<file path="config.mk">
export PLATFORM = ihp-sg13g2
export DESIGN_NAME = spi_led_regs
export DESIGN_NICKNAME = d
export VERILOG_FILES = /design/src/rtl/spi_led_regs.sv
export SDC_FILE = /design/constraint.sdc
export NUM_CORES = 1
export LEC_CHECK = 0
export ABC_AREA = 1
export BUFFER_PORTS_ARGS = -buffer_cell sg13g2_buf_4
export CAP_MARGIN = 10
export CORE_MARGIN = 25
export CORE_UTILIZATION = 54
export CTS_CLUSTER_SIZE = 5
export DETAILED_ROUTE_END_ITERATION = 10
export GPL_ROUTABILITY_DRIVEN = 1
export PLACE_DENSITY = 0.79
export SKIP_CTS_REPAIR_TIMING = 1
export SYNTH_ARGS = -nofsm -noshare
export SYNTH_HDL_FRONTEND = slang
export SYNTH_SLANG_ARGS = --single-unit
</file>
<file path="constraint.sdc">
create_clock -name clk -period 2 [get_ports clk]
set_clock_uncertainty 0.15 [all_clocks]
set_input_delay 0.3 -clock clk [delete_from_list [all_inputs] [get_ports clk]]
set_output_delay 0.3 -clock clk [all_outputs]
set_load 0.02 [all_outputs]
</file>
<file path="src/rtl/spi_led_regs.sv">
// rtl/spi_led_regs.sv - SPI mode-0 slave holding a 16-bit LED frame register.
`timescale 1ns/1ps
module spi_led_regs #(
    parameter logic [15:0] RESET_LEDS  = 16'h0000,
    parameter int          SYNC_STAGES = 2
) (
    input  logic        clk,
    input  logic        rst,
    input  logic        cfg_cs,
    input  logic        cfg_sck,
    input  logic        cfg_si,
    output logic        cfg_so,
    output logic        so_oe,
    output logic [15:0] ledbits,
    output logic        frame_done,
    output logic        frame_err
);

    localparam logic [7:0] CMD_WRITE = 8'h01;
    localparam logic [7:0] CMD_SET   = 8'h02;
    localparam logic [7:0] CMD_CLEAR = 8'h03;
    localparam logic [7:0] CMD_READ  = 8'h80;

    typedef enum logic [1:0] {IDLE, CMD, DATA, HOLD} state_t;

    logic [SYNC_STAGES-1:0] cs_sr, sck_sr, si_sr;
    logic [SYNC_STAGES:0]   prime;
    logic                   cs_d, sck_d;
    logic                   cs_s, sck_s, si_s, ready;
    logic                   cs_fall, cs_rise, sck_rise, sck_fall;

    state_t      state, state_n;
    logic [4:0]  cnt, cnt_n;
    logic [15:0] shift, shift_n;
    logic [7:0]  cmd, cmd_n;
    logic [15:0] rd_sr, rd_n;
    logic [15:0] led_n;
    logic        so_n, done_n, err_n;
    logic [15:0] data_w;
    logic [7:0]  cmd_w;

    assign cs_s  = cs_sr[SYNC_STAGES-1];
    assign sck_s = sck_sr[SYNC_STAGES-1];
    assign si_s  = si_sr[SYNC_STAGES-1];
    // Edges are ignored until the synchronisers hold real pin values, so a
    // frame already in progress when reset releases is not mistaken for a start.
    assign ready = prime[SYNC_STAGES];

    assign cs_fall  = ready &  cs_d  & ~cs_s;
    assign cs_rise  = ready & ~cs_d  &  cs_s;
    assign sck_rise = ready & ~sck_d &  sck_s;
    assign sck_fall = ready &  sck_d & ~sck_s;

    assign so_oe = ~cs_s;

    always_ff @(posedge clk or posedge rst) begin
        if (rst) begin
            cs_sr  <= '1;
            sck_sr <= '0;
            si_sr  <= '0;
            prime  <= '0;
            cs_d   <= 1'b1;
            sck_d  <= 1'b0;
        end else begin
            cs_sr  <= {cs_sr[SYNC_STAGES-2:0], cfg_cs};
            sck_sr <= {sck_sr[SYNC_STAGES-2:0], cfg_sck};
            si_sr  <= {si_sr[SYNC_STAGES-2:0], cfg_si};
            prime  <= {prime[SYNC_STAGES-1:0], 1'b1};
            cs_d   <= cs_s;
            sck_d  <= sck_s;
        end
    end

    always_ff @(posedge clk or posedge rst) begin
        if (rst) begin
            state      <= IDLE;
            cnt        <= '0;
            shift      <= '0;
            cmd        <= '0;
            rd_sr      <= '0;
            ledbits    <= RESET_LEDS;
            cfg_so     <= 1'b0;
            frame_done <= 1'b0;
            frame_err  <= 1'b0;
        end else begin
            state      <= state_n;
            cnt        <= cnt_n;
            shift      <= shift_n;
            cmd        <= cmd_n;
            rd_sr      <= rd_n;
            ledbits    <= led_n;
            cfg_so     <= so_n;
            frame_done <= done_n;
            frame_err  <= err_n;
        end
    end

    always_comb begin
        state_n = state;
        cnt_n   = cnt;
        shift_n = shift;
        cmd_n   = cmd;
        rd_n    = rd_sr;
        led_n   = ledbits;
        so_n    = cfg_so;
        done_n  = 1'b0;
        err_n   = 1'b0;
        data_w  = {shift[14:0], si_s};
        cmd_w   = {shift[6:0], si_s};

        if (cs_fall) begin
            state_n = CMD;
            cnt_n   = '0;
            shift_n = '0;
            so_n    = 1'b0;
        end else begin
            case (state)
                IDLE: so_n = 1'b0;
                CMD: begin
                    if (cs_rise) begin
                        state_n = IDLE;
                        err_n   = (cnt != 5'd0);
                    end else if (sck_rise) begin
                        shift_n = data_w;
                        cnt_n   = cnt + 5'd1;
                        if (cnt == 5'd7) begin
                            cmd_n   = cmd_w;
                            state_n = DATA;
                            // READ presents bit 15 right away; the host samples it on rise 9
                            if (cmd_w == CMD_READ) begin
                                so_n = ledbits[15];
                                rd_n = {ledbits[14:0], 1'b0};
                            end
                        end
                    end
                end
                DATA: begin
                    if (cs_rise) begin
                        state_n = IDLE;
                        err_n   = 1'b1;
                        so_n    = 1'b0;
                    end else if (sck_rise) begin
                        shift_n = data_w;
                        cnt_n   = cnt + 5'd1;
                        if (cnt == 5'd23) begin
                            state_n = HOLD;
                            done_n  = 1'b1;
                            so_n    = 1'b0;
                            case (cmd)
                                CMD_WRITE: led_n = data_w;
                                CMD_SET:   led_n = ledbits | data_w;
                                CMD_CLEAR: led_n = ledbits & ~data_w;
                                default:   led_n = ledbits;
                            endcase
                        end
                    end else if (sck_fall && cmd == CMD_READ && cnt > 5'd8) begin
                        so_n = rd_sr[15];
                        rd_n = {rd_sr[14:0], 1'b0};
                    end
                end
                HOLD: begin
                    so_n = 1'b0;
                    if (cs_rise)
                        state_n = IDLE;
                end
                default: state_n = IDLE;
            endcase
        end
    end

endmodule

</file>
# Word level (Yosys, flattened, before mapping)
# Cells that the tools add are included.
word_totals:
  inputBits: 5
  regBits: 76
  output_inout_bits: 20
op_classes:
  bitwise: 17
  n_lt_le_gt_ge: 1
  n_eq_ne: 29
  add_sub_neg: 1
  n_reduce_logical: 17
  mux: 45
ops:
  columns: ["cell", "n"]
  rows:
  - ["$mux W16", 7]
  - ["$mux W15", 4]
  - ["$pmux W16 S3", 1]
  - ["$pmux W16 S2", 1]
  - ["$mux W5", 4]
  - ["$reduce_and A6 Y1", 3]
  - ["$mux W1", 17]
  - ["$and A16 B16 Y16", 1]
  - ["$eq A8 B2 Y1 const B", 2]
  - ["$eq A8 B8 Y1 const B", 2]
  - ["$mux W2", 8]
  - ["$ne A2 B2 Y1 const B", 8]
  - ["$ne A4 B4 Y1 const B", 4]
  - ["$not A16 Y16", 1]
  - ["$or A16 B16 Y16", 1]
  - ["$ne A3 B3 Y1 const B", 5]
  - ["$ne A5 B5 Y1 const B", 2]
  - ["$reduce_and A9 Y1", 1]
  - ["$and A1 B1 Y1", 8]
  - ["$eq A8 B1 Y1 const B", 1]
  - ["$not A1 Y1", 6]
  - ["$pmux W2 S3", 1]
  - ["$reduce_bool A2 Y1", 3]
  - ["$add A5 B1 Y5 const B", 1]
  - ["other kinds (15)", 18]

# Logic depth before layout (Yosys ltp)
# Gate-level depths: netlist (run 1).
depth:
  depth_word: 9
  mapped_depth: 11
  depth_no_buf: 10

# Least setup slack after synthesis (run 1)
# OpenSTA, ideal clock, no wires.
synth_timing:
  path_kind: "reg-to-reg"
  startpoint: "register cs_sr[1]"
  endpoint: "register rd_sr[14]"
  required_ps: 1730
  t_arrival_ps: 1006
  n_path_buf: 2
  stages_incl_launch_ff: 11
  setup_slack_ps: 724
  period_less_slack_ps: 1276
  cell_sequence: "dfrbpq_1 nand3_1 buf_4 nand2_2 nor2_1 a21oi_1 nor2b_2 nand2_2 buf_4 nand2_1 nand2_1"
synth_between:
  elab_chain_len: 4
  word_cells_on_any_way: 7
  classes_between: "eq/ne: 2; bitwise: 4; reduce/logical: 1"
synth_lines:
  columns: ["element", "line", "text"]
  rows:
  - ["from (decl)", "26", "logic [SYNC_STAGES-1:0] cs_sr, sck_sr, si_sr;"]
  - ["from (signal assigned)", "65", "cs_sr <= {cs_sr[SYNC_STAGES-2:0], cfg_cs};"]
  - ["parallel branches: the longest is 3 deep, another holds $ne A2 B2 Y1", null, null]
  - ["$reduce_and A9 Y1 (no line) *", null, null]
  - ["to (signal assigned)", "90", "rd_sr <= rd_n;"]
  - ["to (decl)", "36", "logic [15:0] rd_sr, rd_n;"]
# Mark *: on every way between the ends.
# A chain may end at the register's enable or synchronous reset.

# Worst setup path in the final report (run 1)
layout_timing:
  startpoint: "register prime[2]"
  endpoint: "register ledbits[15]"
layout_between:
  elab_chain_len: 4
  word_cells_on_any_way: 9
  classes_between: "bitwise: 8; reduce/logical: 1"
layout_lines:
  columns: ["element", "line", "text"]
  rows:
  - ["from (decl)", "27", "logic [SYNC_STAGES:0] prime;"]
  - ["from (signal assigned)", "68", "prime <= {prime[SYNC_STAGES-1:0], 1'b1};"]
  - ["$and A1 B1 Y1, on equally long branches (2 in a row)", "50, 49", null]
  - ["$not A1 Y1 (no line)", null, null]
  - ["$reduce_and A6 Y1 (no line) *", null, null]
  - ["to (signal assigned)", "91", "ledbits <= led_n;"]
  - ["to (decl)", "14", "output logic [15:0] ledbits,"]
# Every way passes the cells marked *; elsewhere a longest branch is shown, timed or not.

==> run summary, run 1 <==
Unique masters post-synth: 24
CTS tree: built
Chip width: 160 µm
Origin of the worst setup path: prime[2]
Critical-path maximum fanout: 8
Psw: 0.855 mW
Metal4 wire len: 387 µm
GRT Total Usage: 5.95%
Worst hold path type: reg -> reg
Post-route DRC violation count: 0
Leak: 302 nW
Sequential fraction of the synthesis area: 56.0%
Comb pwr share: 16.5%
Die area: 0.0257 mm²
Vias/cell: 6.01
Max VDD drop: 4.94 mV
Max-fanout violation count: 1
CP Data Arrival Time: 1760 ps
Mean Syn Cell Area: 15.9 µm²
Ant. Diodes: 0
Final Setup Violations: 0
WL/cell: 22.0 µm
Global-route wire length before repair: 17.7 mm
Nets: 485
Internal power: 3.07 mW
HP Start: cs_sr[0]
Net Count, Synth: 419
Setup TNS: 0 ps
Tapcells: 0
Hold Violations, Final: 0
Worst-Margin Slew: 323 ps
H-Tree Depth: 4
Sequential fraction of design power: 58.2%
Mapped Cells: 414
DRT Pass-1 Iters: 4
Maxcap violations: 0
Switching share of total power: 21.8%
Clock Latency Late Sink: 330 ps
Yosys warnings: 1
Fmax: 0.583 GHz
Power per cell area: 525 mW/mm²
Setup crit start kind: flop
Port-buffer cells: 24
Wire length on Metal2: 5.63 mm
RSZ-0062 raised after global routing: false
CP Capture Type: flop
Failing checks: fanout limit
Grt total ovfl: 0
Routed vias: 2905
Wire length on Metal3: 4.59 mm
Power Total: 3.93 mW
HPWL Detailed: 7.96 mm
Slew HR: 87.1%
Clock root buffer: buf_4
Origin of the critical flop-to-flop path: prime[2]
Core ar.: 0.0116 mm²
Synth Cell Area: 0.00657 mm²
Die span in y: 160 µm
Sink Count: 75
# fillers: 563
CTS clk-pin slew, worst paths: 30 ps
Status: finished, violations left
WS Path Type: reg -> reg
1st-iter DRT viols: 218
Slew Limit Fails: 0
Initial antenna violation count: 0
Row Count: 28
Area Growth Syn to Fin: 14.0%
Crit path time final: 1720 ps
Fin crit share: 85.8%
CTS max path bufs: 2
Vias in the first global route: 2820
CP required: 2050 ps
Detail Route Antenna Nets: 0
Routability Congestion: 0.489
Initial Util: 56.7%
Clock power share: 25.3%
Synthesized flop and latch total: 75
# IOs: 25
Share of cells above drive strength 1: 10.8%
Largest net degree at the start of global routing: 17
Clock buffer count from CTS: 17
Drt total wl: 10.6 mm
-- stage by stage --
step | hold WS [ps] | area, µm² | cells | setup WS, ps | utilization, %
after floorplan | 33.6 | 6570 | 414 | 37.7 | -
after global placement | 34.4 | 7020 | 458 | 341 | 60.6
after detailed placement | 34.2 | 7020 | 458 | 298 | 60.6
after CTS | -109 | 7440 | 480 | 265 | 64.2
after global routing | 22.1 | 7490 | 483 | 119 | 64.6
final | 41.2 | 7490 | 483 | 284 | 64.6
-- routing by layer --
| layer | global-route usage (%) | vias up | share of wire (%) |
|---|---|---|---|
| Metal1 | - | 1540 | - |
| Metal2 | 15.5 | 1296 | 53 |
| Metal3 | 9.05 | 69 | 43 |
| Metal4 | 0 | 0 | 3.6 |
| Metal5 | 0 | - | 0 |
-- area by class of cell --
type / instances / area, µm² / area share, %
repair buffers: 63 / 677 / 9.04
inverters: 35 / 191 / 2.54
clock buffers: 17 / 392 / 5.24
tie cells: 1 / 7.26 / 0.0969
multi-input cells: 287 / 2520 / 33.6
clock inverters: 5 / 27.2 / 0.364
flip-flops and latches: 75 / 3670 / 49.1
-- synthesized netlist by cell type --
cell type    n  area share (%)
a21oi_1      5            0.69
nor2_2       4            0.66
and2_1      15             2.1
buf_1        6            0.66
nand4_1      2            0.33
nor2_1      25             2.8
tiehi        1            0.11
nand2_1    112              12
o21ai_1     48             6.6
nor2b_2      1            0.19
buf_4        5             1.1
nor2b_1      1            0.14
buf_8        1            0.36
inv_1       35             2.9
buf_2        4            0.55
nand3_1     47             6.5
mux2_1      14             3.9
nand2b_1     2            0.28
and3_1       1            0.19
nand2_2      4            0.66
dfrbpq_1    75              56
nand3b_1     2            0.39
nor3_1       3            0.41
a21o_1       1            0.19
-- placed cells by master (no fill, tap or decap) --
cell type,Yosys,routed
nor2_1,25,25
dfrbpq_1,75,75
nand2_2,4,4
nand2_1,112,112
nand3_1,47,47
a21o_1,1,1
inv_1,35,40
and3_1,1,1
nor2_2,4,4
nor3_1,3,3
dlygate4sd3_1,0,3
a21oi_1,5,5
nor2b_1,1,1
tiehi,1,1
buf_1,6,34
o21ai_1,48,48
buf_4,5,25
buf_8,1,17
and2_1,15,15
nand3b_1,2,2
nand4_1,2,2
buf_2,4,1
nand2b_1,2,2
nor2b_2,1,1
mux2_1,14,14
-- critical path, cell delays in order, from the launching register on --
cell and delay [ps]:
dfrbpq_1 210, nand3_1 110, buf_1 180, nand3_1 200, nor2_2 90, nand3b_1 300, buf_1 220, o21ai_1 120
-- flip-flops by register name, summed over array words and instances, names as in the netlist --
register / cells
frame_done: 1
sck_sr: 2
cnt: 5
cs_d: 1
cfg_so: 1
frame_err: 1
prime: 3
ledbits: 16
state: 2
shift: 15
cmd: 8
si_sr: 2
cs_sr: 2
rd_sr: 15
sck_d: 1
-- power groups by stage --
stage / clock network [mW] / registers (mW) / logic [mW]
after global placement: 0 / 2.30 / 0.630
final: 0.995 / 2.29 / 0.647
after floorplan: 0 / 2.29 / 0.520
after detailed placement: 0 / 2.30 / 0.639
after CTS: 1.01 / 2.28 / 0.642
after global routing: 1.08 / 2.30 / 0.733
-- logic make-up after synthesis --
family / Yosys count / share of synthesized area (%)
other cells: 1 / 0.111
compound gates: 54 / 7.52
simple gates: 219 / 27.0
buf+inv: 51 / 5.58
flops: 75 / 56.0
mux: 14 / 3.87
-- path summary, 6_finish.rpt --
kind / endpoint / cells past startpoint / slack (ps)
worst max-delay path: ledbits[15] / 7 / 280
worst min-delay path: cs_sr[1] / 0 / 40
worst max register to register: ledbits[15] / 7 / 280
worst min register to register: cs_sr[1] / 0 / 40
max in group asynchronous: rd_sr[9] / 4 / 1120
min in group asynchronous: sck_sr[1] / 2 / 190
(Power assumes the default switching activity.)
==> inputs of run 2 (changes only) <==
Settings changed: CORE_UTILIZATION 54 to 25, PLACE_DENSITY 0.79 to 0.43.
==> run 2 against run 1 <==
Effect of this change: the flow still finishes with violations (fanout limit); critical path depth unchanged; first-iteration DRC count shrank 60%; wire length grew 13%; cell area increased by 4.8%; clock-buffer cell count is the same; critical path type unchanged.
==> run summary, run 2 (synthesis results as in run 1) <==
Leak: 1150 nW (+280%)
Grt total ovfl: 0 (unchanged)
Final Hold Slack: 41.4 ps (+0.118 ps)
GRT Total Usage: 3.77% (-2.2 points)
Die area: 0.0450 mm² (+75%)
Post-route DRC violation count: 0 (unchanged)
Commonest non-fill, non-tap cells in the layout: 112 x nand2_1, 75 x dfrbpq_1, 48 x o21ai_1, 47 x nand3_1, 40 x inv_1
Vias in the first global route: 2978 (+5.6%)
Clock buffer count from CTS: 17 (unchanged)
Worst-Margin Slew: 305 ps (-18.0 ps)
Largest Register: ledbits
WHS Path Cells: 0 (unchanged)
Hold Violations, Final: 0 (unchanged)
Port-buffer cells: 24 (unchanged)
Worst Path Buf+Inv: 2 (unchanged)
Registers with the most flip-flops: ledbits (16), rd_sr (15), shift (15)
Worst slack, placed: 322 ps (+24.2 ps)
WL/cell: 24.8 µm (+13%)
Detail Route Antenna Nets: 0 (unchanged)
Slew Limit Fails: 0 (unchanged)
Row Count: 42 (+50%)
Chip width: 212 µm (+32%)
Die span in y: 212 µm (+32%)
Final WS setup: 322 ps (+37.9 ps)
CTS max path bufs: 2 (unchanged)
Failing checks: fanout limit
Clock root buffer: buf_8
# IOs: 25 (unchanged)
CP delay by family, top: simple AND/OR/NAND/NOR gates
Global-route wire length before repair: 19.4 mm (+9.5%)
Hold EP: cs_sr[1]
Critical-path maximum fanout: 8 (unchanged)
Setup TNS: 0 ps (unchanged)
Ant. Diodes: 0 (unchanged)
Fmax: 0.596 GHz (+2.3%)
CP Capture Type: flop
Slew HR: 87.8% (+0.72 points)
Fin crit share: 83.9% (-1.9 points)
DRT Pass-1 Iters: 4 (unchanged)
Maxcap violations: 0 (unchanged)
Clock Latency Late Sink: 290 ps (-40 ps)
Final Setup Violations: 0 (unchanged)
Crit path cell chain: nand3_1, nor2_1, a21oi_1, inv_1, nand2_2, buf_1, o21ai_1
WS Path Type: reg -> reg
Worst flop-to-flop path endpoint: shift[0]
Tapcells: 0 (unchanged)
Status: finished, violations left
CP peak stage delay: 220 ps (-80 ps)
Max-fanout violation count: 1 (unchanged)
Wire length on Metal3: 5.61 mm (+22%)
Metal4 wire len: 122 µm (-68%)
Share of cells above drive strength 1: 11.2% (+0.39 points)
CTS clk-pin slew, worst paths: 30 ps (about the same)
CP required: 2000 ps (-50 ps)
H-Tree Depth: 4 (unchanged)
Commonest non-fill, non-tap cell in the layout: nand2_1
HP Start: cs_sr[0]
R2R Setup Slk: 320 ps (+40 ps)
CTS tree: built
Routability Congestion: 0.483 (-1.1%)
Power per cell area: 594 mW/mm² (+13%)
Drt total wl: 12.0 mm (+13%)
Core ar.: 0.0256 mm² (+120%)
Wire length on Metal2: 6.30 mm (+12%)
Vias/cell: 5.82 (-3.2%)
Origin of the critical flop-to-flop path: prime[2]
Worst hold path type: reg -> reg
CP Data Arrival Time: 1680 ps (-80 ps)
Initial Util: 25.6% (-31 points)
Setup crit start kind: flop
Sink Count: 75 (unchanged)
Largest net degree at the start of global routing: 17 (unchanged)
RSZ-0062 raised after global routing: false
Nets: 486 (+0.21%)
Routed vias: 2819 (-3.0%)
HPWL Detailed: 9.22 mm (+16%)
Max reg flops: 16 (unchanged)
Crit path time final: 1680 ps (-37.9 ps)
Area Growth Syn to Fin: 19.5%
1st-iter DRT viols: 87 (-60%)
Max VDD drop: 8.58 mV (+74%)
Slowest-stage cell, CP: a21oi_1
Cell count of the worst reg-to-reg path: 7 (unchanged)
Initial antenna violation count: 0 (unchanged)
-- run 2: cell type report --
type                    count  area (µm²)
fillers                  1719       17800
tie cells                   1        7.26
inverters                  35         191
multi-input cells         287        2520
flip-flops and latches     75        3670
repair buffers             64         679
clock buffers              17         749
clock inverters             5        27.2
-- run 2: how the worst max path moves through the flow --
stage,from,end,slack [ps],cells past startpoint
5_1_grt,prime[2],shift[0],100,7
4_1_cts,cs_sr[1],ledbits[3],310,7
3_3_place_gp,cs_d,ledbits[13],320,8
6_report,prime[2],shift[0],320,7
3_5_place_dp,cs_sr[1],ledbits[3],320,7
2_1_floorplan,rst,cfg_so,40,1
-- run 2: layer usage --
layer	vias to the layer above	part of all wire [%]	GRT usage, %
Metal1	1539	-	-
Metal2	1250	52	8.62
Metal3	30	47	6.66
Metal4	0	1.0	0
Metal5	-	0	0
-- run 2: power by group --
part	switching (mW)	internal, mW	total (mW)
combinational	0.405	0.250	0.655
sequential	0.0780	2.22	2.29
clock	0.510	1.20	1.71
-- run 2: per-stage QoR --
step           instances  cell area (µm²)  power, mW  utilization, %
3_5_place_dp         459             7020       2.97            27.4
6_report             484             7850       4.66            30.6
3_3_place_gp         459             7020       2.97            27.4
5_1_grt              484             7850       4.86            30.6
2_1_floorplan        414             6570       2.81               -
4_1_cts              481             7800       4.70            30.4
==> inputs of run 3 (changes only) <==
Settings changed: PLACE_DENSITY 0.43 to 0.41.
Clock period 2 ns to 1.59 ns, I/O delays scaled along.
==> run 3 against run 2 <==
Effect of this change: the flow still finishes with violations (fanout limit); cell count increased by 1.2%; core utilization increased by 0.31 points; sequential cell count unchanged; wire length increased by 5.8%; via count increased by 3.1%; combinational power increased by 31%; clock power increased by 26%.
==> run summary, run 3 (synthesis results as in run 1) <==
Initial antenna violation count: 0 (unchanged)
Core ar.: 0.0256 mm² (unchanged)
Grt Metal3 use: 6.91% (+0.25 points)
Metal2 Resource Use GR: 9.84% (+1.2 points)
Max reg flops: 16 (unchanged)
Ant. Diodes: 0 (unchanged)
Routed vias: 2906 (+3.1%)
Drt total wl: 12.7 mm (+5.8%)
Worst-Margin Slew: 233 ps (-72.1 ps)
Failing checks: fanout limit
Largest net degree at the start of global routing: 17 (unchanged)
Share of cells above drive strength 1: 12.9% (+1.7 points)
Die area: 0.0450 mm² (unchanged)
Port-buffer cells: 24 (unchanged)
CP Capture Type: flop
DRT Pass-1 Iters: 4 (unchanged)
Vias in the first global route: 3066 (+3.0%)
Setup crit start kind: flop
Power per cell area: 745 mW/mm² (+25%)
Post-route DRC violation count: 0 (unchanged)
Area Growth Syn to Fin: 20.7%
CP required: 1600 ps (-400 ps)
Commonest non-fill, non-tap cells in the layout: 112 x nand2_1, 75 x dfrbpq_1, 48 x o21ai_1, 47 x nand3_1, 39 x inv_1
Routability Congestion: 0.489 (+1.2%)
Final WS setup: 153 ps (-169 ps)
Slew HR: 90.7% (+2.9 points)
Tapcells: 0 (unchanged)
Fmax: 0.696 GHz (+17%)
Setup TNS: 0 ps (unchanged)
Chip width: 212 µm (unchanged)
Clock Latency Late Sink: 300 ps (about the same)
Row Count: 42 (unchanged)
Sequential Area: 0.00367 mm² (unchanged)
Clock root buffer: buf_8
H-Tree Depth: 4 (unchanged)
Crit path time final: 1440 ps (-241 ps)
Critical-path maximum fanout: 8 (unchanged)
Multi-input combinational cell area: 0.00252 mm² (unchanged)
Maxcap violations: 0 (unchanged)
Registers with the most flip-flops: ledbits (16), rd_sr (15), shift (15)
1st-iter DRT viols: 94 (+8.0%)
Commonest non-fill, non-tap cell in the layout: nand2_1
# fillers: 1705 (-0.81%)
Slew Limit Fails: 0 (unchanged)
Initial Util: 25.6% (unchanged)
Sink Count: 75 (unchanged)
Most Used Layer, Global Route: Metal2
Worst slack, placed: 87.0 ps (-235 ps)
Metal4 Usage GRT: 0% (unchanged)
WL/cell: 26.0 µm (+4.5%)
Hold Violations, Final: 0 (unchanged)
GRT Total Usage: 4.11% (+0.34 points)
CTS max path bufs: 2 (unchanged)
Max VDD drop: 17.1 mV (+99%)
Die span in y: 212 µm (unchanged)
CTS clk-pin slew, worst paths: 30 ps (about the same)
Vias/cell: 5.93 (+1.8%)
Grt total ovfl: 0 (unchanged)
WS Path Type: reg -> reg
Leak: 1150 nW (-0.22%)
Global-route wire length before repair: 20.8 mm (+7.3%)
Detail Route Antenna Nets: 0 (unchanged)
Largest Register: ledbits
Final Setup Violations: 0 (unchanged)
Nets: 492 (+1.2%)
Worst hold path type: reg -> reg
Clock buffer count from CTS: 17 (unchanged)
CTS tree: built
# IOs: 25 (unchanged)
CP Data Arrival Time: 1450 ps (-230 ps)
Status: finished, violations left
Fin crit share: 90.4% (+6.5 points)
Max-fanout violation count: 1 (unchanged)
HPWL Detailed: 9.61 mm (+4.2%)
run 3: cell count changes in the layout (fill, tap and decap cells not counted):
cell   previous run  this run
inv_2             0         1
inv_1            40        39
buf_4            25        26
buf_2             3         9
buf_8             1         2
buf_1            33        31
run 3: cell type report:
| type | count | area share [%] |
|---|---|---|
| Clock buffer | 17 | 9.46 |
| Clock inverter | 5 | 0.343 |
| Inverter | 35 | 2.43 |
| Multi-Input combinational cell | 287 | 31.8 |
| Sequential cell | 75 | 46.4 |
| Tie cell | 1 | 0.0916 |
| Timing Repair Buffer | 70 | 9.55 |
run 3: final timing paths:
path	start	depth (start not counted)	slack, ps	endpoint
min reg2reg	prime[1]	0	40	prime[2]
min	prime[1]	0	40	prime[2]
min in group asynchronous	rst	2	70	sck_sr[0]
max reg2reg	prime[2]	8	150	shift[14]
max in group asynchronous	rst	4	830	cmd[0]
max	prime[2]	8	150	shift[14]
run 3: report_power, final:
group	switching, mW	internal (mW)
registers	0.0951	2.79
clock network	0.647	1.51
logic	0.530	0.328
run 3: layer usage:
metal   share of wire, %  wire (µm)
Metal2                52       6660
Metal3                47       5950
Metal4              0.90        115
Metal5                 0          0
run 3: through the flow:
stage,instances,power (mW),util [%],area (µm²),hold slack (ps)
2_1_floorplan,414,3.53,-,6570,33.6
3_3_place_gp,464,3.76,27.6,7080,34.6
3_5_place_dp,464,3.75,27.6,7080,34.2
4_1_cts,486,5.94,30.7,7850,-137
5_1_grt,490,6.15,31.0,7930,42.5
6_report,490,5.90,31.0,7930,41.1
run 3: worst max-delay path, stage by stage (launching register included):
cell,delay [ps]
dfrbpq_1,230
nand3_1,120
buf_1,110
nor2_1,110
a21oi_1,100
inv_1,110
nand2_2,70
buf_1,170
o21ai_1,120
